[config.mk]
export PLATFORM = asap7
export DESIGN_NAME = mem_arbiter
export DESIGN_NICKNAME = d
export VERILOG_FILES = /design/src/rtl/mem_arbiter.sv
export SDC_FILE = /design/constraint.sdc
export NUM_CORES = 1
export LEC_CHECK = 0
export BUFFER_PORTS_ARGS = -buffer_cell BUFx3_ASAP7_75t_R
export CELL_PAD_IN_SITES_DETAIL_PLACEMENT = 2
export CELL_PAD_IN_SITES_GLOBAL_PLACEMENT = 2
export CORE_MARGIN = 2.5
export CORE_UTILIZATION = 31
export CORNER = WC
export DETAILED_ROUTE_END_ITERATION = 7
export PLACE_DENSITY_LB_ADDON = 0.25
export REMOVE_ABC_BUFFERS = 1
export SYNTH_ARGS = -nofsm -noshare
export SYNTH_HDL_FRONTEND = slang
export SYNTH_SLANG_ARGS = --single-unit
[constraint.sdc]
# times in ps, capacitances in fF
create_clock -name clk -period 500 [get_ports clk]
set_clock_uncertainty 10 [all_clocks]
set_input_delay 75 -clock clk [delete_from_list [all_inputs] [get_ports clk]]
set_output_delay 75 -clock clk [all_outputs]
set_load 1 [all_outputs]
[src/rtl/mem_arbiter.sv]
// Two-port (CPU / debug loader) arbiter in front of a single data memory with a
// fixed read latency. Round-robin on ties; one transaction in flight at a time.
module mem_arbiter #(
  parameter int MEM_LAT = 1,
  parameter int AW      = 32,
  parameter int DW      = 32
) (
  input  logic          clk,
  input  logic          rst_n,
  input  logic          cpu_req,
  input  logic          cpu_we,
  input  logic [AW-1:0] cpu_addr,
  input  logic [DW-1:0] cpu_wdata,
  output logic          cpu_gnt,
  output logic          cpu_done,
  output logic [DW-1:0] cpu_rdata,
  output logic          cpu_stall,
  input  logic          dbg_req,
  input  logic          dbg_we,
  input  logic [AW-1:0] dbg_addr,
  input  logic [DW-1:0] dbg_wdata,
  output logic          dbg_gnt,
  output logic          dbg_done,
  output logic [DW-1:0] dbg_rdata,
  output logic          mem_we,
  output logic [AW-1:0] mem_addr,
  output logic [DW-1:0] mem_wdata,
  input  logic [DW-1:0] mem_rdata
);

  typedef enum logic [1:0] {IDLE = 2'd0, ACCESS = 2'd1, RESP = 2'd2} state_e;

  localparam logic       OWN_CPU  = 1'b0;
  localparam logic       OWN_DBG  = 1'b1;
  localparam logic [1:0] CNT_INIT = 2'(MEM_LAT - 1);

  state_e        state_q, state_d;
  logic [1:0]    cnt_q, cnt_d;
  logic          last_owner_q, last_owner_d;
  logic          owner_q, owner_d;
  logic          we_q, we_d;
  logic          mem_we_q, mem_we_d;
  logic [AW-1:0] mem_addr_q, mem_addr_d;
  logic [DW-1:0] mem_wdata_q, mem_wdata_d;
  logic          cpu_gnt_q, cpu_gnt_d, dbg_gnt_q, dbg_gnt_d;
  logic          cpu_done_q, cpu_done_d, dbg_done_q, dbg_done_d;
  logic [DW-1:0] cpu_rdata_q, cpu_rdata_d, dbg_rdata_q, dbg_rdata_d;
  logic          winner_s;

  // State register and all registered outputs
  always_ff @(posedge clk or negedge rst_n) begin
    if (!rst_n) begin
      state_q      <= IDLE;
      cnt_q        <= 2'd0;
      last_owner_q <= OWN_DBG;
      owner_q      <= OWN_CPU;
      we_q         <= 1'b0;
      mem_we_q     <= 1'b0;
      mem_addr_q   <= '0;
      mem_wdata_q  <= '0;
      cpu_gnt_q    <= 1'b0;
      dbg_gnt_q    <= 1'b0;
      cpu_done_q   <= 1'b0;
      dbg_done_q   <= 1'b0;
      cpu_rdata_q  <= '0;
      dbg_rdata_q  <= '0;
    end else begin
      state_q      <= state_d;
      cnt_q        <= cnt_d;
      last_owner_q <= last_owner_d;
      owner_q      <= owner_d;
      we_q         <= we_d;
      mem_we_q     <= mem_we_d;
      mem_addr_q   <= mem_addr_d;
      mem_wdata_q  <= mem_wdata_d;
      cpu_gnt_q    <= cpu_gnt_d;
      dbg_gnt_q    <= dbg_gnt_d;
      cpu_done_q   <= cpu_done_d;
      dbg_done_q   <= dbg_done_d;
      cpu_rdata_q  <= cpu_rdata_d;
      dbg_rdata_q  <= dbg_rdata_d;
    end
  end

  // Next-state logic; gnt/done/mem_we are single-cycle pulses unless set below
  always_comb begin
    state_d      = state_q;
    cnt_d        = cnt_q;
    last_owner_d = last_owner_q;
    owner_d      = owner_q;
    we_d         = we_q;
    mem_we_d     = 1'b0;
    mem_addr_d   = mem_addr_q;
    mem_wdata_d  = mem_wdata_q;
    cpu_gnt_d    = 1'b0;
    dbg_gnt_d    = 1'b0;
    cpu_done_d   = 1'b0;
    dbg_done_d   = 1'b0;
    cpu_rdata_d  = cpu_rdata_q;
    dbg_rdata_d  = dbg_rdata_q;

    if (cpu_req && dbg_req) begin
      winner_s = ~last_owner_q;
    end else if (dbg_req) begin
      winner_s = OWN_DBG;
    end else begin
      winner_s = OWN_CPU;
    end

    case (state_q)
      IDLE, RESP: begin
        if (cpu_req || dbg_req) begin
          state_d      = ACCESS;
          owner_d      = winner_s;
          last_owner_d = winner_s;
          cnt_d        = CNT_INIT;
          if (winner_s == OWN_DBG) begin
            we_d        = dbg_we;
            mem_we_d    = dbg_we;
            mem_addr_d  = dbg_addr;
            mem_wdata_d = dbg_wdata;
            dbg_gnt_d   = 1'b1;
          end else begin
            we_d        = cpu_we;
            mem_we_d    = cpu_we;
            mem_addr_d  = cpu_addr;
            mem_wdata_d = cpu_wdata;
            cpu_gnt_d   = 1'b1;
          end
        end else begin
          state_d     = IDLE;
          mem_addr_d  = '0;
          mem_wdata_d = '0;
        end
      end
      ACCESS: begin
        if (cnt_q == 2'd0) begin
          state_d     = RESP;
          mem_addr_d  = '0;
          mem_wdata_d = '0;
          if (owner_q == OWN_DBG) begin
            dbg_done_d = 1'b1;
            if (!we_q) begin
              dbg_rdata_d = mem_rdata;
            end else begin
              dbg_rdata_d = dbg_rdata_q;
            end
          end else begin
            cpu_done_d = 1'b1;
            if (!we_q) begin
              cpu_rdata_d = mem_rdata;
            end else begin
              cpu_rdata_d = cpu_rdata_q;
            end
          end
        end else begin
          cnt_d = cnt_q - 2'd1;
        end
      end
      default: begin
        state_d     = IDLE;
        mem_addr_d  = '0;
        mem_wdata_d = '0;
      end
    endcase
  end

  assign cpu_gnt   = cpu_gnt_q;
  assign dbg_gnt   = dbg_gnt_q;
  assign cpu_done  = cpu_done_q;
  assign dbg_done  = dbg_done_q;
  assign cpu_rdata = cpu_rdata_q;
  assign dbg_rdata = dbg_rdata_q;
  assign mem_we    = mem_we_q;
  assign mem_addr  = mem_addr_q;
  assign mem_wdata = mem_wdata_q;
  assign cpu_stall = cpu_req & ~cpu_done_q;

endmodule

==> results by group, run 1 <==
Status
  – Outcome: finished clean

Power
  – Clk pwr share: a little under a fifth
  – Part of the power in registers: 35.1%
  – PD cells: 9160 nW/um2
  – Net Switching: 496 uW
  – Worst VDD drop: 0.00314 V
  – Leakage Power: 1.66 uW
  – Sw Share: a little over a third
  – Internal power: between 900 and 1000 uW
  – Final Total Pwr: 1430 uW
  – Gate power share: 46.4%

STA
  – F_max: 2.09 GHz
  – Slew @ Worst Pin: 202 ps
  – Setup_tns: 0 ps
  – Fin crit share: 95.6%
  – Setup repair after global routing missed its margin: false
  – Final Hold Violating Endpoints: 0
  – Crit path time final: 478 ps
  – Hold_ws: 4.27 ps
  – Slew HR: 37.0%
  – Final Slew Violations: 0
  – # setup viols final: 0

Synthesis
  – Combinational family with the most area after synthesis: compound AO/OA/AOI/OAI gates
  – Synth cell types: 21
  – Compound-Gate Fraction of Synth Area: 18.0%
  – Synth warnings: 1
  – Mean post-synth cell area: 0.155 um2
  – Adder-cell area share of the yosys netlist: 0%
  – Yosys reg bits: 140
  – Xor and xnor fraction of the mapped netlist area: 0%
  – Post-synthesis simple-gate area fraction: 13.7%
  – Sequential share of the synthesized area: about 57%
  – Mapped Cells: 601
  – Synth Cell Area: ~93 um2

Job
  – Number of max-cap violations: 0

Min path
  – Worst hold-check path type: in2reg
  – Hold Crit Start: cpu_wdata[22]

Final layout
  – Share of cells above drive strength 1: 54.1%
  – # diodes: 0
  – Fin nets: 1525
  – Area occupied by registers: 53.1 um2
  – Multi-input gate area: 29.6 um2
  – Area Growth Syn to Fin: 66.6%
  – Post-route design area: 156 um2
  – Fillcell total: 2076

Floorplanning
  – # IOs: 300
  – Cell Rows: 63
  – Die Wd: roughly 22 um
  – Area of the core: 294 um2
  – DIE AREA: approximately 500 um2
  – Starting density of the core: 31.8%
  – Die H: 22.4 um

Detailed routing
  – Post-Route WL: ~4700 um
  – DRT antenna net count: 0
  – WL M2: 1570 um
  – M4 Wirelength: roughly 850 um
  – Drt pass-1 iters: 5
  – Routed vias: 9649
  – Initial DRC Count: roughly 400
  – Drc violations: 0
  – Routed len/inst: 3.16 um
  – Routed length on M3: 2050 um
  – Via-per-instance ratio: 6.44

Placement
  – Post-DP HPWL: 2560 um
  – Placed Area: 127 um2
  – RD Place Congestion: 0.540
  – # port buffers: 299

Setup path
  – RR Startpoint: cnt_q[1]
  – Startpoint types: flop
  – Largest fanout on the critical path: 10
  – Worst setup EP type: flop
  – Crit path DAT: approximately 560 ps
  – Setup CP Type: reg2reg
  – CP Launch Point: cnt_q[1]
  – CP required: 583 ps

CTS
  – Worst-Skew Late Latency: 125 ps
  – CTS Buffer Depth: 2
  – Num Clock Sinks: 140
  – Clock-pin slew on the worst setup and hold paths: 25 ps
  – # Post-CTS Setup Buffers: 0
  – H-tree levels: 4
  – Post-CTS resize count: 0
  – CTS root buf: BUFx4
  – CTS tree: done
  – CTS buffer count: 17

Global route
  – Congestion Overflow GR: 0
  – Global-route wire length before repair: 5950 um
  – Largest net degree at the start of global routing: 65
  – Overall Global Routing Usage: a little under 10%
  – Vias in the first global route: 8949
## registers in the layout (all words and copies together), names as in the netlist
| name | flops |
|---|---|
| cnt_q | 2 |
| dbg_done | 1 |
| we_q | 1 |
| last_owner_q | 1 |
| cpu_done | 1 |
| dbg_gnt | 1 |
| owner_q | 1 |
| mem_we | 1 |
| mem_addr | 32 |
| state_q | 2 |
| dbg_rdata | 32 |
| mem_wdata | 32 |
| cpu_gnt | 1 |
| cpu_rdata | 32 |
## logic make-up after synthesis
| logic type | Yosys count |
|---|---|
| AO/OA/AOI/OAI | 137 |
| buffers and inverters | 177 |
| other | 1 |
| flip-flops | 140 |
| AND/OR/NAND/NOR | 146 |
## synth_stat cells
| cell type | n | area, um2 |
|---|---|---|
| TIEHIx1 | 1 | 0.0437 |
| OR3x1 | 2 | 0.175 |
| AND3x1 | 5 | 0.437 |
| DFFASRHQNx1 | 140 | 53.1 |
| AND2x2 | 4 | 0.350 |
| OAI21x1 | 1 | 0.117 |
| OA21x2 | 66 | 6.74 |
| NOR2x1 | 64 | 5.60 |
| BUFx12f | 6 | 1.57 |
| OR5x1 | 2 | 0.233 |
| OR2x2 | 1 | 0.0875 |
| INVx1 | 140 | 6.12 |
| NAND2x1 | 67 | 5.86 |
| AO21x1 | 3 | 0.262 |
| BUFx2 | 14 | 1.02 |
| AOI21x1 | 1 | 0.117 |
| AND4x1 | 1 | 0.102 |
| AO221x1 | 64 | 9.33 |
| BUFx3 | 9 | 0.787 |
| OA211x2 | 2 | 0.233 |
| BUFx6f | 8 | 1.17 |
## per-stage QoR
| step | util, % | std cells | setup slack [ps] |
|---|---|---|---|
| floorplan | - | 703 | -252 |
| global placement | 43.3 | 1150 | 78.8 |
| detailed placement | 43.3 | 1150 | 74.0 |
| CTS | 51.0 | 1420 | 47.7 |
| global route | 53.0 | 1498 | 18.2 |
| finish | 53.0 | 1498 | 22.2 |
## worst max-delay path: stages, from the launching register on
cell         delay [ps]
DFFASRHQNx1         111
AND2x2               46
OR3x1               106
BUFx3                74
NOR2x1               27
AO221x1              38
BUFx2                30
## power by group through the flow
stage,Sequential [uW],Clock [uW],Combinational [uW]
floorplan,481,0,325
CTS,487,264,628
detailed placement,491,0,570
finish,500,264,661
global placement,490,0,563
global route,505,274,698
## worst paths after layout
path                            endpoint  slack [ps]  cells past startpoint
max in group asynchronous  cpu_rdata[29]         324                      4
setup reg to reg             mem_addr[9]          22                      6
hold reg to reg             dbg_rdata[4]          93                      2
min in group asynchronous     state_q[1]          10                      3
setup / recovery             mem_addr[9]          22                      6
hold / removal             mem_wdata[22]           4                      3
## layer usage
metal / global-route usage [%] / up-vias / share of wire, %
M4: 7.99 / 158 / 18
M3: 17.7 / 925 / 43
M5: 3.59 / 0 / 5.5
M1: - / 3294 / -
M7: 0 / - / 0
M6: 0 / 0 / 0
M2: 18.9 / 5272 / 33
## layout by cell type, fill, tap and decap left out, drive strengths merged
| cell type | synthesis | layout |
|---|---|---|
| OR5 | 2 | 2 |
| AO221 | 64 | 64 |
| DFFASRHQN | 140 | 140 |
| AND2 | 4 | 4 |
| AND4 | 1 | 1 |
| AOI21 | 1 | 1 |
| AO21 | 3 | 3 |
| NOR2 | 64 | 64 |
| OR3 | 2 | 2 |
| BUF | 37 | 661 |
| TIEHI | 1 | 140 |
| OA211 | 2 | 2 |
| NAND2 | 67 | 67 |
| OAI21 | 1 | 1 |
| INV | 140 | 148 |
| AND3 | 5 | 5 |
| OR2 | 1 | 1 |
| OA21 | 66 | 66 |
## final cells by class
cell class / instances / share of cell area, %
clock buffers: 24 / 2.97
clock inverters: 8 / 0.422
inverters: 140 / 3.93
multi-input cells: 283 / 19.0
flip-flops and latches: 140 / 34.1
well taps: 126 / 2.36
tie cells: 140 / 3.93
repair buffers: 637 / 33.2
## repair_timing
action,4_1_cts,5_1_grt
endpoints found under the setup margin,0,0
endpoints found under the hold margin,206,60
hold buffers,238,78
Power figures use the tool's default switching activity.
==> inputs of run 2 (changes only) <==
--- a/config.mk
+++ b/config.mk
@@ -9,7 +9,7 @@
 export CELL_PAD_IN_SITES_DETAIL_PLACEMENT = 2
 export CELL_PAD_IN_SITES_GLOBAL_PLACEMENT = 2
 export CORE_MARGIN = 2.5
-export CORE_UTILIZATION = 31
+export CORE_UTILIZATION = 34
 export CORNER = WC
 export DETAILED_ROUTE_END_ITERATION = 7
 export PLACE_DENSITY_LB_ADDON = 0.25
==> constraint.sdc (replaced) <==
# times in ps, capacitances in fF
create_clock -name clk -period 560 [get_ports clk]
set_clock_uncertainty 10 [all_clocks]
set_input_delay 84 -clock clk [delete_from_list [all_inputs] [get_ports clk]]
set_output_delay 84 -clock clk [all_outputs]
set_load 1 [all_outputs]
==> results by group, run 2 (synthesis results as in run 1) <==
Status
  – Outcome: finished clean

Detailed routing
  – Drc violations: 0 (unchanged)
  – Routed len/inst: 2.95 um (-6.5%)
  – Via-per-instance ratio: 6.39 (-0.72%)
  – Routed length on M3: 1660 um (-19%)
  – DRT antenna net count: 0 (unchanged)
  – Initial DRC Count: 287 (-30%)
  – Routed vias: 8505 (-12%)
  – M4 Wirelength: 714 um (-16%)
  – Post-Route WL: 3930 um (-17%)
  – Drt pass-1 iters: 4 (-1)
  – WL M2: 1310 um (-16%)

Min path
  – Worst hold-check path type: in2reg
  – Worst Hold Depth: 3 (unchanged)
  – Hold Crit Start: dbg_req
  – Hold Path Sink: state_q[0]

Floorplanning
  – Die H: 21.6 um (-3.5%)
  – # IOs: 300 (unchanged)
  – Cell Rows: 60 (-4.8%)
  – Die Wd: 21.6 um (-3.5%)
  – Area of the core: 268 um2 (-8.9%)
  – Starting density of the core: 34.9% (+3.1 points)
  – DIE AREA: 466 um2 (-6.9%)

Setup path
  – Worst setup EP type: flop
  – Setup CP Type: reg2reg
  – Crit path DAT: 561 ps (about the same)
  – Startpoint types: flop
  – Reg2reg setup slack: 79 ps (+57 ps)
  – RR Startpoint: last_owner_q
  – R2R depth: 5 (-1)
  – CP required: 640 ps (+57 ps)
  – Reg-to-Reg End: mem_wdata[2]
  – Largest fanout on the critical path: 16 (+6)

Power
  – Worst VDD drop: 0.00399 V (+27%)
  – Leakage Power: 1.48 uW (-11%)
  – Internal power: 789 uW (-15%)
  – Clk pwr share: 17.8% (-0.7 points)
  – Net Switching: 417 uW (-16%)
  – Gate power share: 45.5% (-0.9 points)
  – Part of the power in registers: 36.7% (+1.6 points)
  – Sw Share: 34.6% (-0.27 points)
  – Final Total Pwr: 1210 uW (-15%)
  – PD cells: 8460 nW/um2 (-7.7%)

Placement
  – RD Place Congestion: 0.534 (-1.1%)
  – # port buffers: 299 (unchanged)
  – Post-DP HPWL: 2530 um (-1.2%)

STA
  – F_max: 2.08 GHz (-0.57%)
  – Setup repair after global routing missed its margin: false
  – Fin crit share: 85.8% (-9.7 points)
  – Hold_ws: 3.00 ps (-1.27 ps)
  – Slew @ Worst Pin: 275 ps (+73.4 ps)
  – Final Slew Violations: 0 (unchanged)
  – Slew HR: 14.1% (-23 points)
  – # setup viols final: 0 (unchanged)
  – Crit path time final: 481 ps (+2.74 ps)
  – Final Hold Violating Endpoints: 0 (unchanged)

Final layout
  – Multi-input gate area: 29.6 um2 (unchanged)
  – Share of cells above drive strength 1: 47.9% (-6.1 points)
  – # diodes: 0 (unchanged)
  – Fin nets: 1363 (-11%)
  – Most common cell after layout, fill and taps aside: BUFx3
  – Fillcell total: 1909 (-8.0%)
  – Most frequent cells in the layout: BUFx3, BUFx2, INVx1, DFFASRHQNx1, TIEHIx1
  – Area Growth Syn to Fin: 52.8%
  – Area occupied by registers: 53.1 um2 (unchanged)

Global route
  – Congestion Overflow GR: 0 (unchanged)
  – Largest net degree at the start of global routing: 86 (+32%)
  – Global-route wire length before repair: 5620 um (-5.6%)
  – Vias in the first global route: 8428 (-5.8%)
  – Overall Global Routing Usage: 10.0% (+0.29 points)

CTS
  – Worst-Skew Late Latency: 122 ps (-3 ps)
  – Num Clock Sinks: 140 (unchanged)
  – Clock-pin slew on the worst setup and hold paths: 23 ps (-2 ps)
  – # Post-CTS Setup Buffers: 0 (unchanged)
  – H-tree levels: 4 (unchanged)
  – CTS root buf: BUFx4
  – CTS tree: done
  – CTS buffer count: 17 (unchanged)
  – CTS Buffer Depth: 2 (unchanged)

Job
  – Number of max-cap violations: 0 (unchanged)
[run 2: cell types whose count changed in the layout (fill, tap and decap cells not counted), sizes merged]
cell  delta
BUF    -166
INV      +4
[run 2: timing repair]
action,4_1_cts,5_1_grt
hold endpoints to repair,209,19
gates resized for setup,0,0
endpoints found under the setup margin,0,0
hold buffers,161,1
[run 2: area by class of cell]
class	instances	area share, %
clock buffers	20	2.58
clock inverters	12	0.776
inverters	140	4.29
multi-input cells	283	20.8
flip-flops and latches	140	37.2
well taps	120	2.45
tie cells	140	4.29
repair buffers	475	27.7
[run 2: power groups by stage]
| stage | logic [uW] | registers [uW] | clock network [uW] |
|---|---|---|---|
| 3_3_place_gp | 494 | 438 | 0 |
| 4_1_cts | 548 | 436 | 217 |
| 2_1_floorplan | 290 | 429 | 0 |
| 6_report | 550 | 443 | 215 |
| 5_1_grt | 585 | 448 | 226 |
| 3_5_place_dp | 500 | 440 | 0 |
[run 2: layer usage]
metal,global-route usage (%),share of wire [%],up-vias
M7,0,0,-
M6,0,0,0
M5,3.80,6.0,2
M4,8.54,18,151
M3,17.9,42,708
M2,19.7,33,4674
M1,-,-,2970
[run 2: critical path, stage by stage, from the launching register on]
cell	delay, ps
DFFASRHQNx1	118
NAND2x1	39
AND3x1	100
BUFx2	88
AO221x1	59
BUFx2	30
[run 2: per-stage QoR]
stage | util, % | TNS [ps] | instances | instance area, um2 | worst slack [ps]
2_1_floorplan | - | -17795 | 703 | 95.0 | -192
3_3_place_gp | 47.1 | 0 | 1136 | 126 | 116
3_5_place_dp | 47.1 | 0 | 1136 | 126 | 111
4_1_cts | 53.3 | 0 | 1329 | 143 | 89.9
5_1_grt | 53.3 | 0 | 1330 | 143 | 67.9
6_report | 53.3 | 0 | 1330 | 143 | 79.4
[run 2: worst max path at each step]
stage | endpoint | depth (start not counted) | from
6_report | mem_wdata[2] | 5 | last_owner_q
3_5_place_dp | cpu_rdata[22] | 4 | state_q[0]
3_3_place_gp | cpu_rdata[4] | 4 | state_q[0]
4_1_cts | mem_wdata[24] | 5 | last_owner_q
5_1_grt | mem_wdata[2] | 5 | last_owner_q
2_1_floorplan | cnt_q[0] | 3 | state_q[0]
==> inputs of run 3 (changes only) <==
--- a/config.mk
+++ b/config.mk
@@ -9,7 +9,7 @@
 export CELL_PAD_IN_SITES_DETAIL_PLACEMENT = 2
 export CELL_PAD_IN_SITES_GLOBAL_PLACEMENT = 2
 export CORE_MARGIN = 2.5
-export CORE_UTILIZATION = 34
+export CORE_UTILIZATION = 31
 export CORNER = WC
 export DETAILED_ROUTE_END_ITERATION = 7
 export PLACE_DENSITY_LB_ADDON = 0.25
==> constraint.sdc (replaced) <==
# times in ps, capacitances in fF
create_clock -name clk -period 520 [get_ports clk]
set_clock_uncertainty 10 [all_clocks]
set_input_delay 78 -clock clk [delete_from_list [all_inputs] [get_ports clk]]
set_output_delay 78 -clock clk [all_outputs]
set_load 1 [all_outputs]
==> results by group, run 3 (synthesis results as in run 1) <==
Placement
  – Post-DP HPWL: 2530 um (about the same)
  – RD Place Congestion: 0.537 (+0.60%)
  – # port buffers: 299 (unchanged)
  – Placed Area: 127 um2 (+0.50%)

Power
  – PD cells: 8950 nW/um2 (+5.9%)
  – Final Total Pwr: 1320 uW (+9.6%)
  – Leakage Power: 1.55 uW (+4.8%)
  – Worst VDD drop: 0.00292 V (-27%)

Floorplanning
  – Die Wd: 22.4 um (+3.6%)
  – Cell Rows: 63 (+5.0%)
  – Area of the core: 294 um2 (+9.8%)
  – Die H: 22.4 um (+3.6%)
  – Starting density of the core: 31.8% (-3.1 points)
  – # IOs: 300 (unchanged)
  – DIE AREA: 500 um2 (+7.4%)

Final layout
  – Area Growth Syn to Fin: 58.2%
  – Most common cell after layout, fill and taps aside: BUFx3
  – # diodes: 0 (unchanged)
  – Most frequent cells in the layout: BUFx3, BUFx2, INVx1, DFFASRHQNx1, TIEHIx1
  – Fin nets: 1424 (+4.5%)
  – Post-route design area: 148 um2 (+3.5%)
  – Share of cells above drive strength 1: 50.4% (+2.5 points)

Setup path
  – Largest fanout on the critical path: 38 (+22)
  – Worst setup EP type: flop
  – Setup CP Type: reg2reg
  – Most frequent cell on the critical path: BUFx2
  – Crit path DAT: 560 ps (about the same)
  – Worst setup path end: mem_wdata[5]
  – Reg2reg setup slack: 41 ps (-39 ps)
  – Worst path cell trace: BUFx2, OR3x1, BUFx5, NOR2x1, AO221x1, BUFx2
  – CP required: 601 ps (-40 ps)
  – Reg-to-Reg End: mem_wdata[5]
  – CP Launch Point: state_q[0]
  – RR Startpoint: state_q[0]
  – Startpoint types: flop
  – Critical path's slowest cell: DFFASRHQNx1
  – CP peak stage delay: 101 ps (-17 ps)
  – R2R depth: 6 (+1)

CTS
  – Post-CTS resize count: 0 (unchanged)
  – Worst-Skew Late Latency: 122 ps (about the same)
  – # Post-CTS Setup Buffers: 0 (unchanged)
  – Hold Buf Count CTS: 202 (+25%)
  – Num Clock Sinks: 140 (unchanged)
  – CTS buffer count: 17 (unchanged)
  – CTS Buffer Depth: 2 (unchanged)
  – Clock-pin slew on the worst setup and hold paths: 22 ps (about the same)
  – CTS root buf: BUFx4
  – CTS tree: done
  – H-tree levels: 4 (unchanged)

Job
  – Number of max-cap violations: 0 (unchanged)

Global route
  – Vias in the first global route: 8725 (+3.5%)
  – Overall Global Routing Usage: 9.38% (-0.65 points)
  – Largest net degree at the start of global routing: 66 (-23%)
  – Congestion Overflow GR: 0 (unchanged)
  – Global-route wire length before repair: 5760 um (+2.5%)

STA
  – # setup viols final: 0 (unchanged)
  – Slew HR: 35.4% (+21 points)
  – Slew @ Worst Pin: 207 ps (-68.4 ps)
  – F_max: 2.09 GHz (+0.28%)
  – Final Slew Violations: 0 (unchanged)
  – Fin crit share: 92.2% (+6.3 points)
  – Crit path time final: 479 ps (-1.34 ps)
  – Final Hold Violating Endpoints: 0 (unchanged)
  – Setup repair after global routing missed its margin: false

Status
  – Outcome: finished clean

Detailed routing
  – Drt pass-1 iters: 5 (+1)
  – Initial DRC Count: 245 (-15%)
  – Post-Route WL: 4030 um (+2.7%)
  – Drc violations: 0 (unchanged)
  – Routed len/inst: 2.89 um (-2.2%)
  – Via-per-instance ratio: 6.35 (-0.66%)
  – DRT antenna net count: 0 (unchanged)
  – Routed vias: 8868 (+4.3%)

Min path
  – Worst hold-check path type: in2async
## run 3: report_power, final
part | total [uW] | switching [uW] | internal [uW] | leakage [uW]
combinational | 606 | 263 | 342 | 1.12
sequential | 476 | 84.5 | 391 | 0.330
clock | 241 | 101 | 140 | 0.0992
total | 1320 | 449 | 873 | 1.55
## run 3: area by class of cell
| class | count | area [um2] |
|---|---|---|
| timing repair buffer | 536 | 44.1 |
| multi-input combinational | 283 | 29.6 |
| clock inverter | 8 | 0.700 |
| inverter | 140 | 6.12 |
| tie | 140 | 6.12 |
| clock buffer | 23 | 4.34 |
| sequential | 140 | 53.1 |
| fill | 2054 | 146 |
| tap | 126 | 3.67 |
## run 3: how the worst min path moves through the flow
| stage | end | slack, ps | cells past startpoint |
|---|---|---|---|
| final | dbg_rdata[19] | 5 | 3 |
| after floorplan | last_owner_q | 25 | 0 |
| after detailed placement | cpu_rdata[11] | 93 | 2 |
| after CTS | mem_addr[20] | 0.07 | 3 |
| after global routing | dbg_rdata[16] | 0.06 | 3 |
| after global placement | cpu_rdata[12] | 92 | 2 |
## run 3: metrics by stage
stage                     util, %  std cells  worst slack (ps)  TNS (ps)  hold slack [ps]
after floorplan                 -        703              -232    -22995             25.2
after global placement       43.1       1146              87.8         0             92.4
after detailed placement     43.1       1146              81.6         0             93.4
after CTS                    49.9       1379              63.8         0           0.0717
after global routing         50.3       1396              30.7         0           0.0630
final                        50.3       1396              40.8         0             5.41
## run 3: per-layer routing
metal  vias up  routed length [um]  track usage [%]
M1        3091                   -                -
M2        4879                1380             18.3
M3         730                1700             16.3
M4         164                 694             7.84
M5           4                 247             4.00
M6           0                  14            0.325
M7           -                   0                0
## run 3: worst max-delay path, delay by kind of cell (launching register included)
family / cells / cell delay, ps
buffers and inverters: 3 / 165
flip-flops: 1 / 101
AND/OR/NAND/NOR: 2 / 102
AO/OA/AOI/OAI: 1 / 43
